Note: the PDK is modified. The flow below ran on ASAP7 with modified .lib files, in which the cells' delays, pin capacitances and power were randomly rescaled. The results are therefore not those of the original ASAP7. The other PDK files (.lef, .gds, wire RC) are unchanged.

===== config.mk =====
export PLATFORM = asap7
export DESIGN_NAME = q1
export DESIGN_NICKNAME = d
export VERILOG_FILES = /design/src/rtl/q1.sv
export SDC_FILE = /design/constraint.sdc
export NUM_CORES = 1
export LEC_CHECK = 0
export ABC_AREA = 1
export BUFFER_PORTS_ARGS = -buffer_cell BUFx2_ASAP7_75t_R
export CAP_MARGIN = 20
export CORE_AREA = 1 1 5.1 5.3
export CORNER = TC
export DETAILED_ROUTE_END_ITERATION = 12
export DIE_AREA = 0 0 6.1 6.3
export PLACE_DENSITY = 0.39
export SLEW_MARGIN = 40
export SYNTH_ARGS = -nofsm -noshare
export SYNTH_HDL_FRONTEND = slang
export SYNTH_SLANG_ARGS = --single-unit
export TC_NLDM_LIB_FILES = /design/modified/asap7sc7p5t_AO_RVT_TT_nldm_211120.lib /design/modified/asap7sc7p5t_INVBUF_RVT_TT_nldm_220122.lib /design/modified/asap7sc7p5t_OA_RVT_TT_nldm_211120.lib /design/modified/asap7sc7p5t_SIMPLE_RVT_TT_nldm_211120.lib /design/modified/asap7sc7p5t_SEQ_RVT_TT_nldm_220123.lib

===== constraint.sdc =====
# times in ps, capacitances in fF
create_clock -name clk -period 105 [get_ports clk]
set_input_delay 21 -clock clk [delete_from_list [all_inputs] [get_ports clk]]
set_output_delay 21 -clock clk [all_outputs]
set_load 0.5 [all_outputs]

===== src/rtl/q1.sv =====
// -----------------------------------------------------------------------------
// q1 : four-input parity / primality classifier.
//
// Purpose:
//   Decodes the 4-bit code N = {a,b,c,d} (a = MSB) into two flags:
//     f = odd parity of the four bits (a^b^c^d)
//     g = 1 when N is prime (2,3,5,7,11,13)
//   The inputs can pass through an optional synchronizer chain, so the block
//   can be wired directly to asynchronous pins. The flags can be taken from
//   output flops or straight from the decoder.
//
// Parameters:
//   SYNC_STAGES : flop stages on a..d before decoding (0..3). Any other value
//                 stops elaboration.
//   REG_OUT     : 1 = f/g come from flops, 0 = f/g come from the decoder.
//   The latency from an input change to f/g is SYNC_STAGES + REG_OUT cycles.
//
// Ports:
//   clk       in   1  system clock, rising edge
//   rst_n     in   1  async assert, active-low reset
//   a,b,c,d   in   1  code bits 3..0
//   f         out  1  odd parity of the code
//   g         out  1  code is prime
//   prime_cnt out  8  saturating count of clock edges where g = 1
//                     (this port exists only when Q1_PRIME_COUNT_EN is defined)
//
// Optional feature macro: Q1_PRIME_COUNT_EN
// -----------------------------------------------------------------------------
module q1 #(
  parameter int SYNC_STAGES = 0,
  parameter bit REG_OUT     = 1'b1
) (
  input  logic       clk,
  input  logic       rst_n,
  input  logic       a,
  input  logic       b,
  input  logic       c,
  input  logic       d,
  output logic       f,
  output logic       g
`ifdef Q1_PRIME_COUNT_EN
  ,
  output logic [7:0] prime_cnt
`endif
);

  // Odd parity of a 4-bit code.
  function automatic logic parity4(input logic [3:0] code);
    return code[3] ^ code[2] ^ code[1] ^ code[0];
  endfunction

  // Primality lookup for a 4-bit code. 0 and 1 are not prime.
  function automatic logic prime4(input logic [3:0] code);
    logic res;
    case (code)
      4'd2, 4'd3, 4'd5, 4'd7, 4'd11, 4'd13: res = 1'b1;
      default:                              res = 1'b0;
    endcase
    return res;
  endfunction

  logic [3:0] code_s;  // code after the synchronizer, if there is one
  logic       f_d;
  logic       g_d;

  // An illegal depth has to stop the build. It must not be clamped.
  if (SYNC_STAGES < 0 || SYNC_STAGES > 3) begin : g_bad_sync
    $error("q1: SYNC_STAGES must be in 0..3");
  end

  if (SYNC_STAGES == 0) begin : g_nosync
    assign code_s = {a, b, c, d};
  end else begin : g_sync
    logic [3:0] sync_q [SYNC_STAGES];

    // Synchronizer chain. Stage 0 samples the pins, and the last stage feeds
    // the decoder.
    always_ff @(posedge clk or negedge rst_n) begin
      if (!rst_n) begin
        for (int i = 0; i < SYNC_STAGES; i++) begin
          sync_q[i] <= 4'd0;
        end
      end else begin
        sync_q[0] <= {a, b, c, d};
        for (int i = 1; i < SYNC_STAGES; i++) begin
          sync_q[i] <= sync_q[i-1];
        end
      end
    end

    assign code_s = sync_q[SYNC_STAGES-1];
  end

  // Decode the (synchronized) code into the parity and prime flags.
  always_comb begin
    f_d = parity4(code_s);
    g_d = prime4(code_s);
  end

  if (REG_OUT) begin : g_regout
    logic f_q;
    logic g_q;

    // Output flops. They are cleared during reset, so both flags read 0.
    always_ff @(posedge clk or negedge rst_n) begin
      if (!rst_n) begin
        f_q <= 1'b0;
        g_q <= 1'b0;
      end else begin
        f_q <= f_d;
        g_q <= g_d;
      end
    end

    assign f = f_q;
    assign g = g_q;
  end else begin : g_combout
    assign f = f_d;
    assign g = g_d;
  end

`ifdef Q1_PRIME_COUNT_EN
  logic [7:0] cnt_q;
  logic [7:0] cnt_d;

  // Count the edges that see g high. The count holds at 255 rather than
  // wrapping.
  always_comb begin
    cnt_d = cnt_q;
    if (g && (cnt_q != 8'd255)) begin
      cnt_d = cnt_q + 8'd1;
    end else begin
      cnt_d = cnt_q;
    end
  end

  // Counter register.
  always_ff @(posedge clk or negedge rst_n) begin
    if (!rst_n) begin
      cnt_q <= 8'd0;
    end else begin
      cnt_q <= cnt_d;
    end
  end

  assign prime_cnt = cnt_q;
`endif

endmodule


===== asap7_excerpts/config.mk =====
# Some lines of asap7/config.mk
# The design's config.mk overrides what is set with ?=.
export DONT_USE_CELLS          = *x1p*_ASAP7* *xp*_ASAP7*
export DONT_USE_CELLS          += SDF* ICG*
export IO_PLACER_H             ?= M4
export IO_PLACER_V             ?= M5
export MIN_ROUTING_LAYER       ?= M2
export MIN_CLK_ROUTING_LAYER   ?= M4
export MAX_ROUTING_LAYER       ?= M7

===== asap7_excerpts/tech.lef =====
# Some lines of asap7/lef/asap7_tech_1x_201209.lef
LAYER M1
  TYPE ROUTING ;
  DIRECTION VERTICAL ;
  PITCH 0.036 ;
  WIDTH 0.018 ;
END M1
LAYER M2
  TYPE ROUTING ;
  DIRECTION HORIZONTAL ;
  WIDTH 0.018 ;
  PITCH 0.045 0.036 ;
END M2
LAYER M3
  TYPE ROUTING ;
  DIRECTION VERTICAL ;
  PITCH 0.036 ;
  WIDTH 0.018 ;
END M3
LAYER M4
  TYPE ROUTING ;
  DIRECTION HORIZONTAL ;
  PITCH 0.048 ;
  WIDTH 0.024 ;
END M4
LAYER M5
  TYPE ROUTING ;
  DIRECTION VERTICAL ;
  PITCH 0.048 ;
  WIDTH 0.024 ;
END M5
LAYER M6
  TYPE ROUTING ;
  DIRECTION HORIZONTAL ;
  PITCH 0.064 ;
  WIDTH 0.032 ;
END M6
LAYER M7
  TYPE ROUTING ;
  DIRECTION VERTICAL ;
  PITCH 0.064 ;
  WIDTH 0.032 ;
  TYPE ROUTING ;
  DIRECTION VERTICAL ;
END M7
# Some lines of asap7/lef/asap7sc7p5t_28_R_1x_220121a.lef
SITE asap7sc7p5t
  CLASS CORE ;
  SIZE 0.054 BY 0.270 ;
END asap7sc7p5t

===== asap7_excerpts/setRC.tcl =====
# Some lines of asap7/setRC.tcl
# kohm/um and fF/um, for estimates until the routed wires are extracted.
set_layer_rc -layer M2 -resistance 4.62311E-02 -capacitance 1.84542E-01
set_layer_rc -layer M3 -resistance 3.63251E-02 -capacitance 1.53955E-01
set_layer_rc -layer M4 -resistance 2.03083E-02 -capacitance 1.89434E-01
set_layer_rc -layer M5 -resistance 1.93005E-02 -capacitance 1.71593E-01
set_layer_rc -layer M6 -resistance 1.18619E-02 -capacitance 1.76146E-01
set_layer_rc -layer M7 -resistance 1.25311E-02 -capacitance 1.47030E-01
set_wire_rc -signal -resistance 3.23151E-02 -capacitance 1.73323E-01
set_wire_rc -clock -resistance 5.13971E-02 -capacitance 1.44549E-01

===== asap7_excerpts/modified/cells.lib =====
/* modified .lib (not the original values) */
/* An excerpt, not the whole library; the values are the modified ones that the flow read. It holds,
   for a selection of cell families, the type with the most total area after synthesis of run 1. It
   also covers part of the worst setup path after synthesis of run 1. Delay tables are given for
   some arcs of that path, cut to the rows and columns near its slews and loads. Where several
   tables fit an arc's edges, the slowest sets its delay; tables that set no delay on this path are
   left out. Further tables are examples, with their first few index points only. Units and nominal
   conditions, the same in each file, are given once. Other cells, attributes and tables are
   omitted. */
/* /design/modified/asap7sc7p5t_INVBUF_RVT_TT_nldm_220122.lib (modified) */
library (asap7sc7p5t_INVBUF_RVT_TT_nldm_211120) {
  delay_model : table_lookup;
  capacitive_load_unit (1,ff);
  leakage_power_unit : "1pW";
  time_unit : "1ps";
  voltage_unit : "1V";
  nom_voltage : 0.7;
  lu_table_template (delay_template_7x7_x1) {
    variable_1 : input_net_transition;
    variable_2 : total_output_net_capacitance;
  }
  cell (INVx1_ASAP7_75t_R) {
    area : 0.04374;
    leakage_power () {
      value : 49.1124;
    }
    pin (Y) {
      direction : output;
      function : "!A";
      max_capacitance : 46.08;
      timing () {
        related_pin : "A";
        timing_sense : negative_unate;
        timing_type : combinational;
        cell_rise (delay_template_7x7_x1) {
          index_1 ("5, 10");
          index_2 ("0.72, 1.44");
          values ( \
            "9.87722, 14.073", \
            "12.4401, 16.6107" \
          );
        }
      }
    }
    pin (A) {
      direction : input;
      capacitance : 0.508341;
      rise_capacitance : 0.508341;
      fall_capacitance : 0.508111;
    }
  }
}
/* /design/modified/asap7sc7p5t_SIMPLE_RVT_TT_nldm_211120.lib (modified) */
library (asap7sc7p5t_SIMPLE_RVT_TT_nldm_211120) {
  lu_table_template (delay_template_7x7_x1) {
    variable_1 : input_net_transition;
    variable_2 : total_output_net_capacitance;
  }
  power_lut_template (power_template_7x7_x1) {
    variable_1 : input_transition_time;
    variable_2 : total_output_net_capacitance;
  }
  cell (NAND2x1_ASAP7_75t_R) {
    area : 0.08748;
    leakage_power () {
      value : 84.849;
    }
    pin (Y) {
      direction : output;
      function : "(!A) + (!B)";
      max_capacitance : 46.08;
      timing () {
        related_pin : "A";
        timing_sense : negative_unate;
        timing_type : combinational;
        cell_rise (delay_template_7x7_x1) {
          index_1 ("5, 10, 20");
          index_2 ("0.72, 1.44");
          values ( \
            "12.7638, 16.4098", \
            "14.8738, 18.6394", \
            "19.3734, 23.068" \
          );
        }
      }
      internal_power () {
        related_pin : "B";
        rise_power (power_template_7x7_x1) {
          index_1 ("5, 10");
          index_2 ("0.72, 1.44, 2.88");
          values ( \
            "0.401363, 0.417329, 0.43026", \
            "0.385573, 0.398082, 0.412551" \
          );
        }
      }
    }
    pin (A) {
      direction : input;
      capacitance : 0.81195;
      rise_capacitance : 0.81195;
      fall_capacitance : 0.782256;
    }
    pin (B) {
      direction : input;
      capacitance : 0.812071;
      rise_capacitance : 0.810851;
      fall_capacitance : 0.812071;
    }
  }
  cell (TIEHIx1_ASAP7_75t_R) {
    area : 0.04374;
    leakage_power () {
      value : 0.455953;
    }
    pin (H) {
      direction : output;
      function : "1";
    }
  }
  cell (XOR2x1_ASAP7_75t_R) {
    area : 0.17496;
    leakage_power () {
      value : 192.619;
    }
    pin (Y) {
      direction : output;
      function : "(A * !B) + (!A * B)";
      max_capacitance : 46.08;
      timing () {
        related_pin : "B";
        timing_sense : positive_unate;
        timing_type : combinational;
        when : "!A";
        cell_rise (delay_template_7x7_x1) {
          index_1 ("10, 20");
          index_2 ("0.72, 1.44");
          values ( \
            "22.7742, 26.1318", \
            "25.8649, 29.268" \
          );
        }
      }
      internal_power () {
        related_pin : "B";
        when : "!A";
        rise_power (power_template_7x7_x1) {
          index_1 ("5, 10, 20");
          index_2 ("0.72, 1.44");
          values ( \
            "0.452974, 0.453508", \
            "0.430878, 0.431196", \
            "0.39218, 0.395541" \
          );
        }
      }
    }
    pin (A) {
      direction : input;
      capacitance : 1.33672;
      rise_capacitance : 1.33672;
      fall_capacitance : 1.32245;
    }
    pin (B) {
      direction : input;
      capacitance : 1.33987;
      rise_capacitance : 1.33987;
      fall_capacitance : 1.3031;
    }
  }
  cell (XOR2x2_ASAP7_75t_R) {
    area : 0.16038;
    pin (Y) {
      direction : output;
      function : "(A * !B) + (!A * B)";
      max_capacitance : 92.16;
      timing () {
        related_pin : "B";
        timing_sense : negative_unate;
        timing_type : combinational;
        when : "A";
        cell_rise (delay_template_7x7_x1) {
          index_1 ("5, 10");
          index_2 ("1.44, 2.88, 5.76");
          values ( \
            "37.74, 42.1368, 49.6944", \
            "39.7589, 44.156, 51.6843" \
          );
        }
      }
    }
    pin (A) {
      direction : input;
      capacitance : 0.810337;
      rise_capacitance : 0.738449;
      fall_capacitance : 0.810337;
    }
    pin (B) {
      direction : input;
      capacitance : 0.855387;
      rise_capacitance : 0.855387;
      fall_capacitance : 0.848617;
    }
  }
}
/* /design/modified/asap7sc7p5t_SEQ_RVT_TT_nldm_220123.lib (modified) */
library (asap7sc7p5t_SEQ_RVT_TT_nldm_220123) {
  lu_table_template (delay_template_7x7) {
    variable_1 : input_net_transition;
    variable_2 : total_output_net_capacitance;
  }
  power_lut_template (passive_power_template_7x1) {
    variable_1 : input_transition_time;
  }
  cell (DFFASRHQNx1_ASAP7_75t_R) {
    area : 0.37908;
    leakage_power () {
      value : 199.103;
    }
    pin (QN) {
      direction : output;
      function : "IQN";
      max_capacitance : 46.08;
      timing () {
        related_pin : "CLK";
        timing_sense : non_unate;
        timing_type : rising_edge;
        cell_rise (delay_template_7x7) {
          index_1 ("5, 10, 20");
          index_2 ("0.72, 1.44");
          values ( \
            "64.1075, 70.5907", \
            "66.2634, 72.7445", \
            "70.4576, 76.9604" \
          );
        }
      }
    }
    pin (CLK) {
      direction : input;
      capacitance : 0.555479;
      rise_capacitance : 0.555479;
      fall_capacitance : 0.553315;
      internal_power () {
        when : "(!D * !RESETN * !SETN * !QN)";
        rise_power (passive_power_template_7x1) {
          index_1 ("5, 10, 20");
          values ( \
            "0.472615, 0.467471, 0.458834" \
          );
        }
      }
    }
    pin (D) {
      direction : input;
      capacitance : 0.674015;
      rise_capacitance : 0.674015;
      fall_capacitance : 0.670506;
    }
    pin (RESETN) {
      direction : input;
      capacitance : 0.887748;
      rise_capacitance : 0.887748;
      fall_capacitance : 0.884789;
    }
    pin (SETN) {
      direction : input;
      capacitance : 1.29534;
      rise_capacitance : 1.29269;
      fall_capacitance : 1.29534;
    }
    ff (IQN,IQNN) {
      clear : "!SETN";
      clocked_on : "CLK";
      next_state : "!D";
      preset : "!RESETN";
    }
  }
}

Results with the modified .lib:
-- Use of the excerpt's cells after synthesis of run 1
- instances and area (cell type ; number ; total area (sq um)):
    DFFASRHQNx1 ; 2 ; 0.758
    NAND2x1 ; 7 ; 0.612
    XOR2x1 ; 2 ; 0.350
    XOR2x2 ; 1 ; 0.160
    INVx1 ; 3 ; 0.131
    TIEHIx1 ; 1 ; 0.044
    types not in the excerpt (2) ; 2 ; 0.131
    total ; 18 ; 2.187

-- Worst setup path after synthesis of run 1, arc by arc
Ideal clock, no wire load.
- kind: input-to-reg
- arrival at the input port: 21.0 ps
- arc by arc (cell type ; pins ; edges ; input slew (ps) ; fanout ; load capacitance (fF) ; arc delay (ps) ; arrival at the output (ps)):
    XOR2x2 ; B->Y ; fall->rise ; 0.0 ; 1 ; 1.34 ; 35.4 ; 56.4
    XOR2x1 ; B->Y ; rise->rise ; 14.3 ; 1 ; 0.67 ; 23.9 ; 80.3
- arrival: 80.3 ps
- data required time: 72.1 ps
- slack: -8.1 ps

Results with the modified .lib:
==> impl_metrics.py, run 1 <==
metrics = {
    "job": {
        "max_cap_violations": 0,
    },
    "sta": {
        "period_share_pct": 201,
        "tightestPinTransition_ps": 41.0,
        "setup_ws_ps": -106,
        "fin_crit_ps": 211,
        "hold_viol": 0,
        "finalSetupViolations": 2,
        "relSlewSlack_pct": 87.2,
        "timing.fmax_mhz": 4730,
        "slew_violations": 0,
        "rsz0062_at_grt": "yes",
        "tns_ps": -212,
    },
    "synth": {
        "synth-seq-cells": 2,
        "synth_common_cells": "NAND2x1, INVx1, DFFASRHQNx1, XOR2x1",
        "async_reset_ff_share_pct": 100,
        "yosys_warnings": 1,
        "yosysUniqueCellTypes": 8,
        "yosysMostFrequentCell": "NAND2x1",
        "syn-cell-area_sq_um": 2.19,
        "yosysSeqAreaShare_pct": 34.7,
        "avgSynthCellArea_sq_um": 0.122,
        "yosysTopAreaCellShare_pct": 34.7,
        "synthCells": 18,
        "synth_top_area_cell": "DFFASRHQNx1",
        "synthTopCellsByArea": "DFFASRHQNx1, NAND2x1, XOR2x1",
        "synth_ff_type": "DFFASRHQNx1",
    },
    "floorplan": {
        "pin_count": 8,
        "die_y_microns": 6.30,
        "start_util_pct": 13.3,
        "core_sq_um": 16.4,
        "dieArea_sq_um": 38.4,
        "die_w_microns": 6.10,
        "placementRows": 15,
    },
    "finish": {
        "seq_area_sq_um": 0.758,
        "n_antenna_cell": 0,
        "syn_to_final_growth_pct": 88.0,
        "nNetsFinal": 39,
        "multi_input_area_sq_um": 1.18,
        "stdcell_area_sq_um": 4.11,
        "fillCellCount": 89,
        "drive_gt1_share_pct": 61.3,
        "final_cells": 61,
    },
    "power_and_ir_drop": {
        "leakagePower_nw": 2.16,
        "ir_drop_mv": 5.77,
        "power_density_nw_per_um2": 29500,
        "power_uw": 121,
    },
    "cts": {
        "htreeDepth": 1,
        "tritoncts": "done",
        "clk_path_buf_depth": 2,
        "clock_sinks": 2,
        "clk_pin_slew_ps": 14,
        "cts-buffers-inserted": 3,
        "root_buffer": "BUFx2",
    },
    "hold_path": {
        "hold_class": "input port to flop",
    },
    "place": {
        "port_buffers": 7,
        "gp_congestion": 0.471,
        "dpl_cell_area_sq_um": 3.69,
        "placed_cells": 56,
        "hpwlAfterDp_microns": 33.4,
    },
    "global_route": {
        "grt_pass1_wl_microns": 74,
        "grt_overflow_total": 0,
        "grt_util_all_layers_pct": 1.62,
        "grt_max_degree": 4,
        "grt_pass1_vias": 218,
    },
    "setup_path": {
        "setup.worst_path.end": "f",
        "crit_fanout": 1,
        "critPathKind": "flop to primary output",
        "startpoint": "f",
        "critPathRequiredTime_ps": 84,
        "end_kind": "primary output",
        "startpoint_type": "flop",
        "worst_ep_arrival_time_ps": 190,
    },
    "routing": {
        "post-route-drc-count": 0,
        "first_iter_violations": 0,
        "drtAntennaViolNets": 0,
        "wirelength_microns": 36,
        "wl_per_cell_microns": 0.590,
        "vias": 165,
        "dr.pass1.iters": 1,
        "vias_per_cell": 2.70,
    },
    "status": {
        "status": "finished, violations left",
        "violations": "setup timing",
    },
}
-- layout by cell type, fill, tap and decap left out --
cell,n
XOR2x2,1
INVx3,1
NAND2x2,1
XOR2x1,2
NAND2x1,6
INVx2,4
TIEHIx1,2
BUFx3,2
BUFx2,10
DFFASRHQNx1,2
-- metrics by stage --
step           util, %  worst slack (ps)  hold slack (ps)
2_1_floorplan        -             -7.17            -5.45
3_3_place_gp      22.5             -62.2             20.5
3_5_place_dp      22.5             -64.2             20.7
4_1_cts           24.9              -110             6.70
5_1_grt           25.1              -116             6.15
6_report          25.1              -106             6.78
-- sequential cells by signal (all words and copies together) (netlist names) --
register,count
f,1
g,1
-- worst min-delay path by stage --
stage / from / end / cells past startpoint
floorplan: rst_n / f / 0
global placement: rst_n / g / 1
detailed placement: rst_n / f / 1
CTS: d / f / 3
global route: a / f / 3
finish: b / f / 3
-- routing by layer --
| layer | global-route usage, % | wire (microns) | vias up |
|---|---|---|---|
| M1 | - | - | 70 |
| M2 | 2.05 | 9 | 80 |
| M3 | 2.93 | 16 | 12 |
| M4 | 1.49 | 7 | 3 |
| M5 | 1.63 | 2 | 0 |
| M6 | 0 | 0 | 0 |
| M7 | 0 | 0 | - |
-- critical path: stages (launching register included) --
cell and delay, ps:
DFFASRHQNx1 73, INVx2 15, BUFx3 34
-- timing repair --
item | in CTS | in global routing
gates resized for setup | 2 | 2
endpoints found under the setup margin | 2 | 2
hold endpoints to repair | 2 | 0
hold buffers | 2 | 0
setup buffers | 0 | 0
-- cell type report --
type                    count  share of cell area (%)
clock buffers               3                    5.32
inverters                   5                    7.45
multi-input cells          10                    28.7
flip-flops and latches      2                    18.4
well taps                  30                    21.3
tie cells                   2                    2.13
repair buffers              9                    16.7
-- power breakdown --
| part | total, mW | switching, mW | leakage, nW | internal [mW] |
|---|---|---|---|---|
| logic | 0.0332 | 0.0110 | 1.70 | 0.0222 |
| registers | 0.0416 | 0.00139 | 0.242 | 0.0402 |
| clock network | 0.0465 | 0.0122 | 0.211 | 0.0343 |
| total | 0.121 | 0.0246 | 2.16 | 0.0967 |
-- logic make-up after synthesis --
logic type / count (synthesis) / share of synthesized area [%]
and+or+nand+nor: 7 / 28.0
buffers and inverters: 5 / 12.0
xor gates and xnor gates: 3 / 23.3
DFF: 2 / 34.7
other: 1 / 2.00
Note: power is estimated with default switching activity, not from simulation.
==> run 2: changes to the inputs <==
Settings changed: REMOVE_ABC_BUFFERS set to 1.
Results with the modified .lib:
==> run 2 against run 1 <==
Effect of this change:
- the flow still finishes with violations (setup timing)
- sequential power barely moved
- wire length did not move
- sequential cell count did not move
- count of clock-buffer cells in the layout did not move
- via count fell by 5.5%
- final cell count did not move
- sequential share of layout area rose by 0.40 points
- highest routed layer unchanged
==> impl_metrics.py, run 2 (same netlist as run 1, synthesis figures left out) <==
metrics = {
    "global_route": {
        "grt_overflow_total": 0,
        "grt_pass1_vias": 189,
        "grt_max_degree": 4,
        "grt_pass1_wl_microns": 67,
        "grt_util_all_layers_pct": 1.58,
    },
    "power_and_ir_drop": {
        "swShare_pct": 20.3,
        "power_density_nw_per_um2": 30000,
        "pwr-share-clk_pct": 39.0,
        "power_switching_uw": 24.6,
        "ir_drop_mv": 4.54,
        "power_uw": 121,
        "leakagePower_nw": 2.05,
        "power_frac_seq_pct": 34.2,
        "cellInternalPower_uw": 96.3,
        "combPwrFrac_pct": 26.8,
    },
    "sta": {
        "hold_viol": 0,
        "relSlewSlack_pct": 87.3,
        "tightestPinTransition_ps": 40.5,
        "whs_ps": 4.29,
        "setup_ws_ps": -107,
        "timing.fmax_mhz": 4720,
        "finalSetupViolations": 2,
        "fin_crit_ps": 212,
        "rsz0062_at_grt": "yes",
        "period_share_pct": 202,
        "slew_violations": 0,
    },
    "setup_path": {
        "path_buf_inv": 2,
        "critPathRequiredTime_ps": 84,
        "cpMaxStageDelayCell": "DFFASRHQNx1",
        "cp_slowest_stage_delay_ps": 72,
        "worst_ep_arrival_time_ps": 191,
        "cpLargestDelayFamily": "flip-flops",
        "cp_cell_sequence": "INVx2 -> BUFx3",
        "crit_fanout": 1,
        "critPathKind": "flop to primary output",
        "end_kind": "primary output",
        "startpoint_type": "flop",
    },
    "routing": {
        "dr.pass1.iters": 2,
        "first_iter_violations": 1,
        "drtAntennaViolNets": 0,
        "wl_per_cell_microns": 0.590,
        "wirelength_m2_microns": 9,
        "post-route-drc-count": 0,
        "vias_per_cell": 2.56,
        "vias": 156,
        "dr_wl_m4_microns": 7,
        "wirelength_microns": 36,
        "wl_m3_microns": 16,
    },
    "finish": {
        "fillCellCount": 83,
        "layout_common_cells": "BUFx2, NAND2x1",
        "syn_to_final_growth_pct": 84.0,
        "final_cells": 61,
        "seq_area_sq_um": 0.758,
        "n_antenna_cell": 0,
        "nNetsFinal": 39,
        "layout_commonest_cell": "BUFx2",
        "stdcell_area_sq_um": 4.02,
        "drive_gt1_share_pct": 51.6,
        "multi_input_area_sq_um": 1.12,
    },
    "cts": {
        "root_buffer": "BUFx2",
        "htreeDepth": 1,
        "clock_sinks": 2,
        "cts-buffers-inserted": 3,
        "tritoncts": "done",
        "clk_path_buf_depth": 2,
        "clk_pin_slew_ps": 15,
    },
    "hold_path": {
        "whs_path_depth": 3,
        "hold_end": "f",
        "hold_class": "input port to flop",
        "min-delay-start": "a",
    },
    "job": {
        "max_cap_violations": 0,
    },
    "place": {
        "dp_slack_ps": -61.1,
        "placed_cells": 56,
        "gp_congestion": 0.474,
        "dpl_cell_area_sq_um": 3.62,
        "port_buffers": 7,
        "hpwlAfterDp_microns": 30.6,
    },
    "floorplan": {
        "placementRows": 15,
        "start_util_pct": 13.3,
        "pin_count": 8,
        "die_y_microns": 6.30,
        "core_sq_um": 16.4,
        "die_w_microns": 6.10,
        "dieArea_sq_um": 38.4,
    },
    "status": {
        "violations": "setup timing",
        "status": "finished, violations left",
    },
}
-- run 2: cell types whose count changed in the layout (fill, tap and decap cells not counted) --
cell     delta
NAND2x1     +1
INVx2       -2
NAND2x2     -1
INVx1       +2
-- run 2: area by class of cell --
class	instances	area share, %
tap	30	21.7
inverter	5	6.88
timing repair buffer	9	17.0
multi-input combinational	10	27.9
clock buffer	3	5.43
sequential	2	18.8
tie	2	2.17
-- run 2: per-layer routing --
layer / GRT usage [%] / vias up / part of all wire [%]
M5: 2.61 / 0 / 8.3
M3: 2.03 / 10 / 44
M7: 0 / - / 0
M6: 0 / 0 / 0
M1: - / 68 / -
M4: 1.15 / 3 / 19
M2: 2.36 / 75 / 25
-- run 2: timing repair --
action	in CTS	in global routing
hold buffers	2	0
endpoints found under the hold margin	2	0
setup endpoints to repair	2	2
setup buffers	0	0
gates cloned	0	0
gates resized for setup	2	1
-- run 2: through the flow --
step                utilization, %  TNS, ps
CTS                           24.4     -217
floorplan                        -    -9.88
global placement              22.0     -181
finish                        24.5     -213
detailed placement            22.0     -187
global route                  24.5     -232
-- run 2: power by group through the flow --
stage          logic [mW]  registers (mW)  clock network (mW)
6_report           0.0324          0.0413              0.0472
5_1_grt            0.0341          0.0416              0.0501
4_1_cts            0.0325          0.0409              0.0480
3_5_place_dp       0.0295          0.0416                   0
3_3_place_gp       0.0292          0.0416                   0
2_1_floorplan      0.0189          0.0416                   0
-- run 2: worst min-delay path, cell delays in order --
cell    delay, ps
BUFx2          29
XOR2x2         29
XOR2x1         12
-- run 2: worst max path at each step --
stage	from	end	slack, ps	cells past startpoint
after CTS	g	g	-109	2
after global routing	g	g	-116	2
after floorplan	c	f	-8	2
after detailed placement	c	f	-61	3
after global placement	c	f	-58	3
final	f	f	-107	2
==> run 3: changes to the inputs <==
Settings changed: PLACE_DENSITY 0.39 to 0.38, SETUP_SLACK_MARGIN set to 5.0.
Clock period 105 ps to 220 ps, I/O delays scaled along.
Results with the modified .lib:
==> run 3 against run 2 <==
Effect of this change:
- the run still ends with setup timing unresolved
- critical path type unchanged
- clock power is 52% lower
- first-iteration DRC count is 100% lower
- count of clock-buffer cells in the layout stayed put
- wire length is 2.8% higher
- combinational power is 52% lower
- total power is 52% lower
- via count is 3.2% higher
- sequential share of layout area is 0.068 points lower
- utilization is 0.089 points higher
- sequential power is 52% lower
==> impl_metrics.py, run 3 (same netlist as run 1, synthesis figures left out) <==
metrics = {
    "setup_path": {
        "worst_ep_arrival_time_ps": 192,
        "critPathRequiredTime_ps": 176,
        "startpoint_type": "flop",
        "critPathKind": "flop to primary output",
        "cp_slowest_stage_delay_ps": 73,
        "cpMaxStageDelayCell": "DFFASRHQNx1",
        "end_kind": "primary output",
        "crit_fanout": 1,
        "cp_cell_sequence": "INVx2 -> BUFx3",
    },
    "status": {
        "status": "finished, violations left",
        "violations": "setup timing",
    },
    "power_and_ir_drop": {
        "pwr-share-clk_pct": 39.0,
        "ir_drop_mv": 2.99,
        "combPwrFrac_pct": 26.8,
        "power_frac_seq_pct": 34.2,
        "swShare_pct": 20.6,
        "power_switching_uw": 11.9,
        "cellInternalPower_uw": 46.0,
        "power_density_nw_per_um2": 14300,
        "power_uw": 57.9,
        "leakagePower_nw": 2.08,
    },
    "global_route": {
        "grt_pass1_wl_microns": 60,
        "grt_util_all_layers_pct": 1.46,
        "grt_max_degree": 4,
        "grt_util_m2_pct": 1.85,
        "top_usage_layer": "M4",
        "use_m3_pct": 1.79,
        "m4_usage_pct": 2.41,
        "grt_pass1_vias": 177,
        "grt_overflow_total": 0,
    },
    "routing": {
        "wirelength_microns": 37,
        "dr.pass1.iters": 1,
        "wl_per_cell_microns": 0.607,
        "vias_per_cell": 2.64,
        "vias": 161,
        "first_iter_violations": 0,
        "post-route-drc-count": 0,
        "drtAntennaViolNets": 0,
    },
    "finish": {
        "syn_to_final_growth_pct": 84.7,
        "fillCellCount": 83,
        "layout_common_cells": "BUFx2, NAND2x1, INVx2",
        "layout_commonest_cell": "BUFx2",
        "drive_gt1_share_pct": 54.8,
        "n_antenna_cell": 0,
        "final_cells": 61,
        "nNetsFinal": 39,
    },
    "floorplan": {
        "die_y_microns": 6.30,
        "pin_count": 8,
        "dieArea_sq_um": 38.4,
        "core_sq_um": 16.4,
        "start_util_pct": 13.3,
        "placementRows": 15,
        "die_w_microns": 6.10,
    },
    "sta": {
        "tightestPinTransition_ps": 39.4,
        "slew_violations": 0,
        "hold_viol": 0,
        "rsz0062_at_grt": "yes",
        "setup_ws_ps": -16.3,
        "fin_crit_ps": 236,
        "period_share_pct": 107,
        "finalSetupViolations": 2,
        "timing.fmax_mhz": 4230,
        "relSlewSlack_pct": 87.7,
    },
    "cts": {
        "clock_sinks": 2,
        "clk_pin_slew_ps": 15,
        "cts_setup_buffers": 0,
        "tritoncts": "done",
        "cts-buffers-inserted": 3,
        "htreeDepth": 1,
        "root_buffer": "BUFx2",
        "clk_path_buf_depth": 2,
    },
    "job": {
        "max_cap_violations": 0,
    },
    "place": {
        "dp_slack_ps": 30.9,
        "port_buffers": 7,
        "hpwlAfterDp_microns": 31.7,
        "placed_cells": 56,
        "gp_congestion": 0.466,
    },
    "hold_path": {
        "whs_path_depth": 3,
        "hold_end": "f",
        "hold_class": "input port to flop",
        "min-delay-start": "b",
    },
}
==> run 3: cell types whose count changed in the layout (fill, tap and decap cells not counted) <==
cell,previous run,this run
INVx1,2,1
INVx2,2,3
==> run 3: area by class of cell <==
cell class | instances | area [sq um] | area share (%)
multi-input combinational | 10 | 1.12 | 27.8
tap | 30 | 0.875 | 21.7
sequential | 2 | 0.758 | 18.8
timing repair buffer | 9 | 0.685 | 17.0
inverter | 5 | 0.292 | 7.22
clock buffer | 3 | 0.219 | 5.42
tie | 2 | 0.0875 | 2.17
==> run 3: repair_timing <==
item / CTS / global route
endpoints found under the setup margin: 2 / 2
resized for setup: 3 / 1
pin swaps: 0 / 0
hold endpoints to repair: 2 / 2
hold buffers: 1 / 1
==> run 3: how the worst max path moves through the flow <==
stage / slack, ps / from / end / cells past startpoint
CTS: -19 / g / g / 2
global placement: 33 / c / f / 3
finish: -16 / g / g / 2
detailed placement: 31 / c / f / 3
global route: -25 / g / g / 2
floorplan: 84 / c / f / 2
==> run 3: stage by stage <==
stage	setup TNS (ps)	util [%]	hold slack, ps	instance area, sq um
detailed placement	0	22.0	43.8	3.62
global placement	0	22.0	43.3	3.62
finish	-31.6	24.6	27.3	4.04
floorplan	0	-	17.5	2.23
CTS	-36.7	24.1	1.12	3.95
global route	-49.0	24.6	25.8	4.04
==> run 3: power groups by stage <==
stage,Clock [mW],Combinational [mW],Sequential (mW)
floorplan,0,0.00902,0.0198
finish,0.0226,0.0155,0.0198
global placement,0,0.0139,0.0199
global route,0.0238,0.0162,0.0199
detailed placement,0,0.0141,0.0199
CTS,0.0231,0.0153,0.0196
==> run 3: per-layer routing <==
layer  part of all wire, %  vias up  wire, microns
M1                       -       70              -
M2                      32       73             12
M3                      38       12             14
M4                      22        6              8
M5                     2.7        0              1
M6                       0        0              0
M7                       0        -              0
==> run 3: worst max-delay path, delay by kind of cell, from the launching register on <==
kind                   cells  cell delay, ps
buffers and inverters      2              50
flip-flops                 1              73
